<file path="config.mk">
export PLATFORM = ihp-sg13g2
export DESIGN_NAME = clock_psc_mc
export DESIGN_NICKNAME = d
export VERILOG_FILES = /design/src/rtl/clock_psc_pkg.sv /design/src/rtl/clock_psc_ch.sv /design/src/rtl/clock_psc_mc.sv
export SDC_FILE = /design/constraint.sdc
export NUM_CORES = 1
export LEC_CHECK = 0
export BUFFER_PORTS_ARGS = -buffer_cell sg13g2_buf_1
export CAP_MARGIN = 0
export CELL_PAD_IN_SITES_DETAIL_PLACEMENT = 0
export CELL_PAD_IN_SITES_GLOBAL_PLACEMENT = 1
export CORE_MARGIN = 25
export CORE_UTILIZATION = 53
export DETAILED_ROUTE_END_ITERATION = 10
export HOLD_SLACK_MARGIN = 0.08
export PLACE_DENSITY = 0.9
export SYNTH_ARGS = -nofsm -noshare
export SYNTH_HDL_FRONTEND = slang
export SYNTH_HIERARCHICAL = 1
export SYNTH_SLANG_ARGS = --single-unit
</file>
<file path="constraint.sdc">
create_clock -name clk -period 3.6 [get_ports clk]
set_input_delay 0.72 -clock clk [delete_from_list [all_inputs] [get_ports clk]]
set_output_delay 0.72 -clock clk [all_outputs]
set_load 0.02 [all_outputs]
</file>
<file path="src/rtl/clock_psc_pkg.sv">
// clock_psc_pkg: shared mode encoding and limits for the multi-channel prescaler.
package clock_psc_pkg;
  localparam int PSC_MAX_CH = 16;
  localparam int PSC_MAX_W = 32;
  typedef enum logic [1:0] {
    TOGGLE = 2'b00,
    PULSE  = 2'b01,
    PWM    = 2'b10,
    RSVD   = 2'b11
  } psc_mode_e;
endpackage

</file>
<file path="src/rtl/clock_psc_ch.sv">
// clock_psc_ch: one prescaler channel with shadowed limit/duty/mode and registered outputs.
module clock_psc_ch
  import clock_psc_pkg::*;
#(
  parameter int CNT_W = 16
) (
  input  logic             clk,
  input  logic             rst,
  input  logic             en,
  input  logic             sync_clr,
  input  psc_mode_e        mode,
  input  logic [CNT_W-1:0] lim,
  input  logic [CNT_W-1:0] duty,
  output logic             out,
  output logic             tick
);
  logic [CNT_W-1:0] ctr, lim_sh, duty_sh, ctr_n, lim_n, duty_n;
  psc_mode_e mode_sh, mode_n;
  logic tgl, tgl_n, tick_n, out_n, fresh, run, wrap, load;
  // fresh marks the first edge after reset, when the zeroed shadows are not yet valid
  always_comb begin
    run = en & ~sync_clr;
    wrap = run & (ctr == (fresh ? lim : lim_sh));
    load = fresh | wrap | ~run;
    lim_n = load ? lim : lim_sh;
    duty_n = load ? duty : duty_sh;
    mode_n = load ? mode : mode_sh;
    ctr_n = (!run || wrap) ? '0 : ctr + CNT_W'(1);
    tick_n = wrap;
    tgl_n = run & (tgl ^ wrap);
    out_n = run & (mode_n == TOGGLE ? tgl_n :
                   mode_n == PULSE  ? tick_n :
                   mode_n == PWM    ? (ctr_n < duty_n) : 1'b0);
  end
  always_ff @(posedge clk or negedge rst) begin
    if (!rst) begin
      ctr <= '0;
      lim_sh <= '0;
      duty_sh <= '0;
      mode_sh <= TOGGLE;
      tgl <= 1'b0;
      tick <= 1'b0;
      out <= 1'b0;
      fresh <= 1'b1;
    end else begin
      ctr <= ctr_n;
      lim_sh <= lim_n;
      duty_sh <= duty_n;
      mode_sh <= mode_n;
      tgl <= tgl_n;
      tick <= tick_n;
      out <= out_n;
      fresh <= 1'b0;
    end
  end
endmodule

</file>
<file path="src/rtl/clock_psc_mc.sv">
// clock_psc_mc: N_CH independent prescaler channels sharing one clock and a common phase clear.
module clock_psc_mc
  import clock_psc_pkg::*;
#(
  parameter int N_CH  = 4,
  parameter int CNT_W = 16
) (
  input  logic                        clk,
  input  logic                        rst,
  input  logic [N_CH-1:0]             en,
  input  logic [N_CH-1:0][1:0]        mode,
  input  logic [N_CH-1:0][CNT_W-1:0]  lim,
  input  logic [N_CH-1:0][CNT_W-1:0]  duty,
  input  logic                        sync_clr,
  output logic [N_CH-1:0]             out,
  output logic [N_CH-1:0]             tick
);
  typedef struct packed {
    psc_mode_e        mode;
    logic [CNT_W-1:0] lim;
    logic [CNT_W-1:0] duty;
  } cfg_t;
  for (genvar i = 0; i < N_CH; i++) begin : g_ch
    cfg_t cfg;
    assign cfg = '{mode: psc_mode_e'(mode[i]), lim: lim[i], duty: duty[i]};
    clock_psc_ch #(.CNT_W(CNT_W)) u_ch (
      .clk(clk),
      .rst(rst),
      .en(en[i]),
      .sync_clr(sync_clr),
      .mode(cfg.mode),
      .lim(cfg.lim),
      .duty(cfg.duty),
      .out(out[i]),
      .tick(tick[i])
    );
  end
endmodule

</file>
Yosys cells after proc, flatten, opt, wreduce, memory -nomap -nowiden
Cells that the tools add are included.

Add/sub/neg operators: 4. Bitwise logic cells: 33. Muxes and demuxes: 28. Reduce and logical (&&, ||, !) cells: 12. Equality and inequality tests: 12. Magnitude comparators: 4.

Operator list (count): $mux W16 (12); $add A16 B1 Y16 const B (4); $eq A16 B16 Y1 (4); $lt A16 B16 Y1 (4); $and A1 B1 Y1 (16); $mux W1 (12); $eq A2 B1 Y1 const B (4); $eq A2 B2 Y1 const B (4); $logic_not A2 Y1 (4); $mux W2 (4); $or A1 B1 Y1 (8); $not A1 Y1 (5); $logic_not A1 Y1 (4); $logic_or A1 B1 Y1 (4); $xor A1 B1 Y1 (4).

Register bits after elaboration: 213. Input port bits: 143. Output and inout port bits: 8. Word-level logic and storage cells: 122.

Logic depth before layout (Yosys ltp)
Gate-level depths: netlist of the first run.

Depth in word-level cells: 11. Depth in mapped cells: 16. Depth with buffers taken out: 12.

By module
The synthesis of the first run kept the hierarchy.

By module, submodules not included: clock_psc_ch (area an instance 6381.0 um^2, times used 4, seq. area each 2645.4 um^2, cells an instance 361).

Worst setup path before layout of the first run
Ideal clock, no wire load.

Path type: in2reg. Start: input port lim[3] in the netlist's numbering. End: register g_ch[0].u_ch.out. Data arrival time: 2.210 ns. Slack: 1.255 ns. Path buffers: 2. Cell stages on the path: 14. Required time: 3.465 ns. Path through: mux2_1 xnor2_1 nand4_1 nor4_2 a21oi_2 buf_8 buf_8 mux2_1 a221oi_1 nor4_1 nor4_1 a22oi_1 a21oi_1 nor4_2.

Cells in the longest elaborated chain, start to end: 11. Elaborated cells on any way between the ends: 19. Classes of those cells: 1 x order compare; 3 x eq/ne; 7 x mux; 6 x bitwise; 2 x reduce/logical.

Ends and longest elaborated chain: start, declared (RTL line clock_psc_mc.sv:12) `input logic [N_CH-1:0][CNT_W-1:0] lim,`; $mux W16 (RTL line clock_psc_ch.sv:23) `wrap = run & (ctr == (fresh ? lim : lim_sh));`; $eq A16 B16 Y1 (RTL line clock_psc_ch.sv:23); $and A1 B1 Y1 (RTL line clock_psc_ch.sv:23); $or A1 B1 Y1 (2 in series) (RTL line clock_psc_ch.sv:24) `load = fresh | wrap | ~run;`; $mux W16 (RTL line clock_psc_ch.sv:26) `duty_n = load ? duty : duty_sh;`; named net g_ch[0].u_ch.duty_n[1] (RTL line clock_psc_ch.sv:17) `logic [CNT_W-1:0] ctr, lim_sh, duty_sh, ctr_n, lim_n, duty_n;`; $lt A16 B16 Y1 (RTL line clock_psc_ch.sv:33) `mode_n == PWM ? (ctr_n < duty_n) : 1'b0);`; $mux W1 (RTL line clock_psc_ch.sv:33); $mux W1 (RTL line clock_psc_ch.sv:32) `mode_n == PULSE ? tick_n :`; $mux W1 (RTL line clock_psc_ch.sv:31) `out_n = run & (mode_n == TOGGLE ? tgl_n :`; $and A1 B1 Y1 (RTL line clock_psc_ch.sv:31); named net g_ch[0].u_ch.out_n (RTL line clock_psc_ch.sv:19) `logic tgl, tgl_n, tick_n, out_n, fresh, run, wrap, load;`; end signal, assigned (RTL line clock_psc_ch.sv:52) `out <= out_n;`; end, declared (RTL line clock_psc_ch.sv:14) `output logic out,`.

The timed path passes the listed nets, and every way through them passes these cells. A chain may end at the register's enable or synchronous reset.

Worst setup path after layout of the first run
Start: register g_ch[0].u_ch.fresh. End: register g_ch[0].u_ch.out.

Cells in the longest elaborated chain, start to end: 11. Elaborated cells on any way between the ends: 19. Classes of those cells: 1 x order compare; 3 x eq/ne; 7 x mux; 6 x bitwise; 2 x reduce/logical.

Ends and longest elaborated chain: start, declared (RTL line clock_psc_ch.sv:19); start signal, assigned (RTL line clock_psc_ch.sv:44) `fresh <= 1'b1;`; start signal, assigned (RTL line clock_psc_ch.sv:53) `fresh <= 1'b0;`; $mux W16 (RTL line clock_psc_ch.sv:23); $eq A16 B16 Y1 (RTL line clock_psc_ch.sv:23); $and A1 B1 Y1 (RTL line clock_psc_ch.sv:23); $or A1 B1 Y1 (2 in series) (RTL line clock_psc_ch.sv:24); $mux W16 / $mux W2 (equally long branches) (RTL line clock_psc_ch.sv:26, clock_psc_ch.sv:27); $lt A16 B16 Y1 / $eq A2 B2 Y1 (equally long branches) (RTL line clock_psc_ch.sv:33); $mux W1 (RTL line clock_psc_ch.sv:33); $mux W1 (RTL line clock_psc_ch.sv:32); $mux W1 * (RTL line clock_psc_ch.sv:31); $and A1 B1 Y1 * (RTL line clock_psc_ch.sv:31); named net g_ch[0].u_ch.out_n (RTL line clock_psc_ch.sv:19).

The timed path passes the listed nets; every way through them passes the cells marked *.

==> results of run 1 <==
synth_stat cells, types with 36 or more instances:
master,instances,share of area
nand3_1,52,0.018
o21ai_1,76,0.027
inv_1,40,0.0085
buf_8,36,0.033
nand2_1,52,0.015
mux2_1,224,0.16
nor2_1,120,0.034
a21oi_1,60,0.021
nand4_1,40,0.017
buf_1,56,0.016
xnor2_1,112,0.064
nand2b_1,60,0.021
dfrbpq_1,216,0.41
logic make-up after synthesis:
family,Yosys count,synth area share
flops,216,0.4146
other cells,4,0.001137
compound gates,216,0.08782
mux,232,0.1683
buf+inv,160,0.07677
xor+xnor,144,0.08189
simple gates,472,0.1695
stage by stage:
| stage | hold slack, ns | std cells | utilization | setup WS (ns) |
|---|---|---|---|---|
| 2_1_floorplan | 0.2626 | 1444 | - | 1.255 |
| 3_3_place_gp | 0.2568 | 1587 | 0.5452 | 0.6819 |
| 3_5_place_dp | 0.2737 | 1587 | 0.5452 | 0.5944 |
| 4_1_cts | 0.2820 | 1620 | 0.5746 | 0.7528 |
| 5_1_grt | 0.2881 | 1620 | 0.5746 | 0.5156 |
| 6_report | 0.2748 | 1620 | 0.5746 | 0.7227 |
per-layer routing:
metal   up-vias  global-route usage  routed length [um]  part of all wire
Metal5        -                   0                   2          0.000041
Metal4        2           0.0009460                1102             0.022
Metal3      207              0.1410               22290              0.45
Metal2     5153              0.2143               25700              0.52
Metal1     5565                   -                   -                 -
sequential cells by signal, summed over array words and instances, names as in the netlist:
signal,flops
g_ch.u_ch/ctr,64
g_ch.u_ch/duty_sh,64
g_ch.u_ch/fresh,4
g_ch.u_ch/lim_sh,64
g_ch.u_ch/mode_sh,8
g_ch.u_ch/out,4
g_ch.u_ch/tgl,4
g_ch.u_ch/tick,4
layout by cell type (no fill, tap or decap), types with 32 or more instances in the layout:
| cell | synthesis | final |
|---|---|---|
| a21oi_1 | 60 | 60 |
| and2_1 | 32 | 32 |
| buf_1 | 56 | 261 |
| dfrbpq_1 | 216 | 216 |
| inv_1 | 40 | 40 |
| mux2_1 | 224 | 224 |
| nand2_1 | 52 | 52 |
| nand2b_1 | 60 | 60 |
| nand3_1 | 52 | 52 |
| nand4_1 | 40 | 40 |
| nor2_1 | 120 | 120 |
| o21ai_1 | 76 | 76 |
| xnor2_1 | 112 | 112 |
| xor2_1 | 32 | 32 |
final cells by class:
type                    count  area, sq um  share of cell area
multi-input cells        1064        12950              0.4781
repair buffers            263         1927             0.07111
clock buffers              33         1388             0.05122
tie cells                   4        29.03            0.001071
inverters                  40        217.7            0.008035
flip-flops and latches    216        10580              0.3905
power by group:
group          internal, mW  switching (mW)
Clock                  1.22           0.697
Sequential             3.33          0.0465
Combinational         0.236           0.240
Total                  4.79           0.984
worst max-delay path: cells and delay by family, from the launching register on:
| family | cells | cell delay [ns] |
|---|---|---|
| AOI/OAI and AO/OA | 5 | 0.70 |
| xor gates and xnor gates | 1 | 0.09 |
| buffers and inverters | 5 | 0.89 |
| DFF | 1 | 0.22 |
| muxes | 2 | 0.39 |
| and+or+nand+nor | 3 | 0.44 |
final timing paths:
check / to / slack, ns / depth (start not counted)
hold / removal: g_ch[0].u_ch/ctr[0] / 0.27 / 1
setup / recovery: g_ch[0].u_ch/out / 0.72 / 16
min in group asynchronous: g_ch[3].u_ch/lim_sh[3] / 0.76 / 1
setup reg to reg: g_ch[0].u_ch/out / 0.72 / 16
max in group asynchronous: g_ch[1].u_ch/lim_sh[4] / 2.01 / 5
hold reg to reg: g_ch[0].u_ch/ctr[0] / 0.27 / 1
==> flow_summary.json, run 1 <==
{
  "ys.flop_type": "dfrbpq_1",
  "cts-buffers-inserted": 32,
  "crit_path_max_incr_delay_ns": 0.23,
  "grt_max_degree": 9,
  "clkTransAtPathRegs_ns": 0.03,
  "cts_hold_buffers": 0,
  "arrival_ns": 3.05,
  "rsz0062_at_grt": "false",
  "dpl-instance-area_sq_um": 25710,
  "hpwl_mm": 38.97,
  "taps": 0,
  "nFillCells": 2482,
  "vias": 10927,
  "peakVddDrop_mv": 2.206,
  "portBuffers": 150,
  "overflow": 0,
  "synth-seq-cells": 216,
  "antenna_cells": 0,
  "fin_nets": 1764,
  "yosysSeqAreaShare": 0.4146,
  "p_per_area_nw_per_um2": 212.9,
  "drv_slew": 0,
  "maxCapViolations": 0,
  "first_pass_iters": 5,
  "yosysWarnings": 7,
  "path_cells": "buf_2 > buf_1 > buf_1 > mux2_1 > xnor2_1 > nand4_1 > nor2_1 > a21oi_2 > buf_1 > buf_1 > mux2_1 > a221oi_1 > a22oi_1 > a22oi_1 > a21oi_1 > nor4_2",
  "area_delta_synth_final_pct": 6.163,
  "die-area_sq_um": 72610,
  "die_y_um": 269.5,
  "tritoncts": "done",
  "postCtsSetupBuffers": 0,
  "hold_viol": 0,
  "ant_nets": 0,
  "vias_per_cell": 6.745,
  "clock_sinks": 216,
  "drtIter0Drc": 606,
  "cp_slowest_cell": "buf_1",
  "p_total_mw": 5.770,
  "core_area_sq_um": 47160,
  "synth.avg_cell_area_sq_um": 17.68,
  "setup_viol": 0,
  "crit_type": "reg2reg",
  "setup_tns_ns": 0,
  "max-slew-margin-rel": 0.7998,
  "htreeDepth": 2,
  "status": "completed",
  "synth_cells": 1444,
  "cts_buffer_depth": 3,
  "cts_resized": 0,
  "syn_area_sq_um": 25520,
  "dieWidth_um": 269.5,
  "path_max_fanout": 8,
  "wl_per_cell_um": 30.30,
  "start_kind": "register",
  "fin_area_sq_um": 27100,
  "floorplan.initialDensity": 0.5412,
  "r2r_start": "g_ch[0].u_ch/fresh",
  "drive_gt1_frac": 0.03889,
  "holdCritStartpoint": "g_ch[0].u_ch/ctr[0]",
  "required_ns": 3.77,
  "route.detailed.drc": 0,
  "period_share": 0.7992,
  "grt_use_total": 0.08722,
  "finalWirelength_mm": 49.09,
  "grt_pass1_vias": 11388,
  "grt_pass1_wl_mm": 76.89,
  "finalCriticalPeriod_ns": 2.877,
  "cts_root_buf": "buf_8",
  "synth_nets": 1587,
  "hold_path.class": "reg2reg",
  "drv_fanout": 0,
  "crit_start": "g_ch[0].u_ch/fresh",
  "crit_top_cell": "buf_1",
  "clock_latency_ns": 0.31,
  "antenna_found_initial": 0,
  "leakage_nw": 1411,
  "worst_pin_slew_ns": 0.5019,
  "ios": 151,
  "finClkSkew_ns": 0.009108,
  "place_congestion": 0.5282,
  "rows": 57,
  "yosysUniqueCellTypes": 35,
  "max_clock_freq_mhz": 347.6,
  "endpoint_kind": "register"
}
(Power assumes the default switching activity.)
==> run 2: changes to the inputs <==
- ABC_AREA: not set -> 1
- CORE_UTILIZATION: 53 -> 42
- PLACE_DENSITY: 0.9 -> 0.81
- clock period: 3.6 -> 2.52 ns (I/O delays scaled with it)
==> run 2 against run 1 <==
Critical path depth grew 7. Register-to-register slack worse by 0.55 ns. Total power up 41%. Via count shrank 6.2%. Die area rose by 7.0%. First-iteration DRC count down 35%. Area after synthesis is 14% lower. Critical path type unchanged. Critical endpoint is now g_ch[2].u_ch/out. Largest cell class is now registers. Largest power group unchanged.
==> flow_summary.json, run 2 <==
{
  "final_cell_mix": "373 x nand2_1, 260 x buf_1, 212 x dfrbpq_1",
  "setup_viol": 0,
  "p_seq_frac": 0.589,
  "hpwl_mm": 37.37,
  "fin_nets": 1958,
  "tritoncts": "done",
  "leakage_nw": 1775,
  "crit_start": "g_ch[2].u_ch/fresh",
  "vias": 10245,
  "peakVddDrop_mv": 20.77,
  "rows": 60,
  "multiInputGateArea_sq_um": 9576,
  "p_sw_frac": 0.1691,
  "floorplan.initialDensity": 0.4248,
  "arrival_ns": 2.53,
  "ys.flop_type": "dfrbpq_1",
  "drv_fanout": 0,
  "start_kind": "register",
  "grt_max_degree": 9,
  "yosysSeqAreaShare": 0.4817,
  "metal2_length_mm": 23.94,
  "intPower_mw": 6.765,
  "yosys-top-cells-area": "dfrbpq_1 48%, nand2_1 12%, mux2_1 5.9%",
  "cts_buffer_depth": 3,
  "final_common_cell": "nand2_1",
  "holdCritStartpoint": "g_ch[3].u_ch/lim_sh[0]",
  "portBuffers": 150,
  "path_max_fanout": 8,
  "synth.avg_cell_area_sq_um": 14.53,
  "synth_cells": 1512,
  "hold_viol": 0,
  "hold_path.class": "reg2reg",
  "dpl-instance-area_sq_um": 23680,
  "synth-seq-cells": 216,
  "antenna_cells": 0,
  "cts-buffers-inserted": 32,
  "clkPwrFrac": 0.336,
  "cts_hold_buffers": 0,
  "wl_per_cell_um": 25.14,
  "pre_cts_ws_ns": -0.1943,
  "taps": 0,
  "grt_use_total": 0.07707,
  "overflow": 0,
  "p_per_area_nw_per_um2": 321.0,
  "htreeDepth": 2,
  "required_ns": 2.70,
  "reg.largest.list": "g_ch.u_ch/ctr x64, g_ch.u_ch/duty_sh x64, g_ch.u_ch/lim_sh x64",
  "p_sw_mw": 1.378,
  "drtIter0Drc": 396,
  "drive_gt1_frac": 0.09592,
  "seq_area_sq_um": 10590,
  "yosys.area.top_type_share": 0.4817,
  "postLayoutCoreUtil": 0.4907,
  "finClkSkew_ns": 0.01035,
  "first_pass_iters": 4,
  "drv_slew": 0,
  "clkTransAtPathRegs_ns": 0.03,
  "finalCriticalPeriod_ns": 2.348,
  "endpoint_kind": "register",
  "syn_area_sq_um": 21970,
  "place_congestion": 0.5130,
  "die_y_um": 278.7,
  "synth_nets": 1655,
  "period_share": 0.9319,
  "cts_root_buf": "buf_8",
  "dr_wl_metal4_um": 632,
  "yosysTopAreaCell": "dfrbpq_1",
  "finalWirelength_mm": 45.61,
  "yosysUniqueCellTypes": 28,
  "vias_per_cell": 5.648,
  "wl_metal3_mm": 21.02,
  "worst_pin_slew_ns": 0.3223,
  "worst_slack_ns": 0.1717,
  "clock_latency_ns": 0.31,
  "synth_common_cells": "376 x nand2_1, 216 x dfrbpq_1, 204 x inv_1",
  "max-slew-margin-rel": 0.8715,
  "dieWidth_um": 278.7,
  "die-area_sq_um": 77680,
  "status": "completed",
  "r2r_start": "g_ch[2].u_ch/fresh",
  "ant_nets": 0,
  "nFillCells": 3066,
  "maxCapViolations": 0,
  "route.detailed.drc": 0,
  "core_area_sq_um": 51710,
  "clock_sinks": 216,
  "grt_pass1_vias": 10810,
  "max_clock_freq_mhz": 425.8,
  "ios": 151,
  "crit_type": "reg2reg",
  "area_delta_synth_final_pct": 15.49,
  "fin_area_sq_um": 25370,
  "antenna_found_initial": 0,
  "grt_pass1_wl_mm": 70.98,
  "yosysWarnings": 7,
  "yosysMostFrequentCell": "nand2_1",
  "combPwrFrac": 0.074
}
run 2: cell count changes after synthesis, moves of 28 or more:
cell	change
xor2_1	-32
xnor2_1	-96
nor3_1	+32
nand2_1	+324
a21o_1	-28
mux2_1	-152
buf_1	-48
inv_1	+164
nand2_2	+28
run 2: logic make-up (layout without fill, tap and decap cells):
logic type,count (synthesis),after routing,share of synthesized area
other,4,4,0.001321
AO/OA/AOI/OAI,148,148,0.06375
buffers and inverters,256,558,0.08457
multiplexers,72,72,0.05947
flip-flops,216,216,0.4817
AND/OR/NAND/NOR,800,800,0.2986
XOR/XNOR,16,16,0.01057
run 2: metal layers:
| layer | track usage | share of wire | vias to the layer above |
|---|---|---|---|
| Metal5 | 0 | 0.00026 | - |
| Metal4 | 0 | 0.014 | 2 |
| Metal3 | 0.1303 | 0.46 | 121 |
| Metal2 | 0.1829 | 0.53 | 4550 |
| Metal1 | - | - | 5572 |
run 2: area by class of cell:
class                   count  area share
flip-flops and latches    216      0.4173
multi-input cells        1036      0.3774
repair buffers            309      0.1019
clock buffers              33     0.05471
inverters                 216     0.04748
tie cells                   4    0.001144
run 2: worst max-delay path, stage by stage (launching register included):
cell,delay [ns]
dfrbpq_2,0.23
buf_2,0.13
buf_4,0.13
nand2_1,0.05
o21ai_1,0.07
xnor2_1,0.12
nor3_1,0.06
nand3_1,0.06
buf_1,0.18
nand2_2,0.13
buf_2,0.15
buf_1,0.10
nor3_1,0.18
inv_1,0.07
a22oi_1,0.09
nand2_1,0.06
nand2_1,0.05
nand2_1,0.05
nand2_1,0.04
nand2_1,0.05
nand2_1,0.04
nand2_1,0.04
nand2_1,0.07
a21oi_2,0.06
run 2: worst paths after layout:
path	slack, ns	to	cells after the start
worst max-delay path	0.17	g_ch[2].u_ch/out	23
worst min-delay path	0.31	g_ch[3].u_ch/lim_sh[0]	2
worst max register to register	0.17	g_ch[2].u_ch/out	23
worst min register to register	0.31	g_ch[3].u_ch/lim_sh[0]	2
max in group asynchronous	1.29	g_ch[2].u_ch/fresh	4
min in group asynchronous	0.66	g_ch[3].u_ch/ctr[15]	1
run 2: timing repair:
action | CTS | global route
cloned | 0 | 0
gates resized for setup | 1 | 46
setup buffers | 0 | 9
setup endpoints to repair | 1 | 4
pin swaps | 0 | 7
run 2: power groups by stage:
stage | combinational, mW | clock (mW) | sequential (mW)
floorplan | 0.363 | 0 | 4.82
global route | 0.680 | 2.89 | 4.81
finish | 0.603 | 2.74 | 4.80
CTS | 0.592 | 2.77 | 4.80
global placement | 0.582 | 0 | 4.83
detailed placement | 0.588 | 0 | 4.83
run 2: through the flow:
| stage | power, mW | cells | TNS, ns | hold slack, ns |
|---|---|---|---|---|
| 6_report | 8.144 | 1814 | 0 | 0.3067 |
| 5_1_grt | 8.381 | 1814 | -0.003783 | 0.3216 |
| 3_5_place_dp | 5.421 | 1772 | -0.4644 | 0.2965 |
| 2_1_floorplan | 5.185 | 1512 | 0 | 0.2815 |
| 4_1_cts | 8.160 | 1805 | 0 | 0.3067 |
| 3_3_place_gp | 5.411 | 1771 | -0.2905 | 0.2913 |
==> run 3: changes to the inputs <==
- CORE_MARGIN: 25 -> not set
- REMOVE_ABC_BUFFERS: not set -> 1
==> run 3 against run 2 <==
Total power about the same. Combinational power decreased by 2%. Worst hold slack got worse by 0.0058 ns. Global-route usage increased by 0.61 points. Largest power group unchanged.
==> flow_summary.json, run 3 (synthesized netlist as in run 2, its figures left out) <==
{
  "endpoint_kind": "register",
  "drtIter0Drc": 365,
  "leakage_nw": 1766,
  "floorplan.initialDensity": 0.4248,
  "postLayoutCoreUtil": 0.4883,
  "dr_wl_metal4_um": 520,
  "period_share": 0.8979,
  "crit_type": "reg2reg",
  "finalCriticalPeriod_ns": 2.263,
  "worst_slack_ns": 0.2573,
  "whs_ns": 0.3009,
  "grt_pass1_wl_mm": 69.09,
  "wl_per_cell_um": 24.42,
  "clkTransAtPathRegs_ns": 0.03,
  "cp_slowest_cell": "dfrbpq_2",
  "peakVddDrop_mv": 5.279,
  "cts_root_buf": "buf_8",
  "required_ns": 2.70,
  "final_common_cell": "nand2_1",
  "max_clock_freq_mhz": 442.0,
  "fin_area_sq_um": 25250,
  "maxCapViolations": 0,
  "ios": 151,
  "cts_buffer_depth": 3,
  "first_pass_iters": 4,
  "finalWirelength_mm": 44.32,
  "hold_viol": 0,
  "antenna_found_initial": 0,
  "drive_gt1_frac": 0.08430,
  "finalNonFillerCells": 1815,
  "dieWidth_um": 263.7,
  "max-slew-margin-rel": 0.8593,
  "finClkSkew_ns": 0.006470,
  "worst_pin_slew_ns": 0.3527,
  "place_inst": 1774,
  "wl_metal3_mm": 20.14,
  "status": "completed",
  "hold_path.class": "reg2reg",
  "p_total_mw": 8.141,
  "route.detailed.drc": 0,
  "nFillCells": 3116,
  "drv_fanout": 0,
  "dpl-instance-area_sq_um": 23690,
  "drv_slew": 0,
  "grt_max_degree": 9,
  "cts-buffers-inserted": 32,
  "cts_hold_buffers": 0,
  "ant_nets": 0,
  "overflow": 0,
  "p_per_area_nw_per_um2": 322.4,
  "area_delta_synth_final_pct": 14.93,
  "taps": 0,
  "start_kind": "register",
  "final_cell_mix": "373 x nand2_1, 281 x buf_1, 212 x dfrbpq_1",
  "vias_per_cell": 5.597,
  "core_area_sq_um": 51710,
  "pre_cts_ws_ns": -0.1934,
  "clock_sinks": 216,
  "arrival_ns": 2.45,
  "path_max_fanout": 8,
  "crit_top_cell": "nand2_1",
  "die_y_um": 263.7,
  "antenna_cells": 0,
  "rows": 60,
  "setup_viol": 0,
  "crit_path_max_incr_delay_ns": 0.23,
  "fin_nets": 1959,
  "grt_pass1_vias": 10646,
  "tritoncts": "done",
  "path_cells": "buf_1 > nand2_1 > nand3_1 > nand2_1 > nor2_1 > nand2_1 > nor2_1 > nand3_1 > nand3_1 > buf_4 > inv_2 > buf_1 > o21ai_1 > nand2_1 > o21ai_1 > nor2_1 > a221oi_1 > nand2_1 > a21oi_2",
  "hpwl_mm": 35.99,
  "reg.largest.list": "g_ch.u_ch/ctr x64, g_ch.u_ch/duty_sh x64, g_ch.u_ch/lim_sh x64",
  "metal2_length_mm": 23.66,
  "die-area_sq_um": 69540,
  "setup_tns_ns": 0,
  "clock_latency_ns": 0.30,
  "vias": 10159,
  "place_congestion": 0.5010,
  "grt_use_total": 0.08314,
  "portBuffers": 150,
  "htreeDepth": 2
}
==> run 3: changes by cell type in the layout (fill, tap and decap cells not counted), sizes merged <==
cell / change
buf: +1
==> run 3: cell type report <==
type,count,area [sq um],share of cell area
Clock buffer,33,1388,0.05497
Inverter,216,1203,0.04764
Sequential cell,216,10590,0.4194
Multi-Input combinational cell,1036,9556,0.3785
Tie cell,4,29.03,0.001150
Timing Repair Buffer,310,2484,0.09838
==> run 3: final timing paths <==
path / from / end / slack [ns] / cells after the start
min reg2reg: g_ch[0].u_ch/lim_sh[9] / g_ch[0].u_ch/lim_sh[9] / 0.30 / 2
max: g_ch[0].u_ch/fresh / g_ch[0].u_ch/out / 0.26 / 19
min: g_ch[0].u_ch/lim_sh[9] / g_ch[0].u_ch/lim_sh[9] / 0.30 / 2
max in group asynchronous: rst / g_ch[1].u_ch/duty_sh[9] / 1.21 / 4
max reg2reg: g_ch[0].u_ch/fresh / g_ch[0].u_ch/out / 0.26 / 19
min in group asynchronous: rst / g_ch[0].u_ch/fresh / 0.84 / 2
==> run 3: metal layers <==
layer	track usage	share of wire
Metal5	0	0
Metal4	0	0.012
Metal3	0.1384	0.45
Metal2	0.1998	0.53
==> run 3: timing repair <==
item	CTS	global route
endpoints found under the setup margin	0	4
gates resized for setup	0	26
setup buffers	0	9
==> run 3: report_power, final <==
| group | internal, mW | switching (mW) |
|---|---|---|
| registers | 4.75 | 0.0454 |
| logic | 0.253 | 0.338 |
| clock network | 1.75 | 0.999 |
| total | 6.76 | 1.38 |
==> run 3: worst max-delay path: cells and delay by family (launching register included) <==
kind / cells / cell delay [ns]
AND/OR/NAND/NOR: 11 / 0.93
buffers and inverters: 4 / 0.50
AO/OA/AOI/OAI: 4 / 0.48
flip-flops: 1 / 0.23
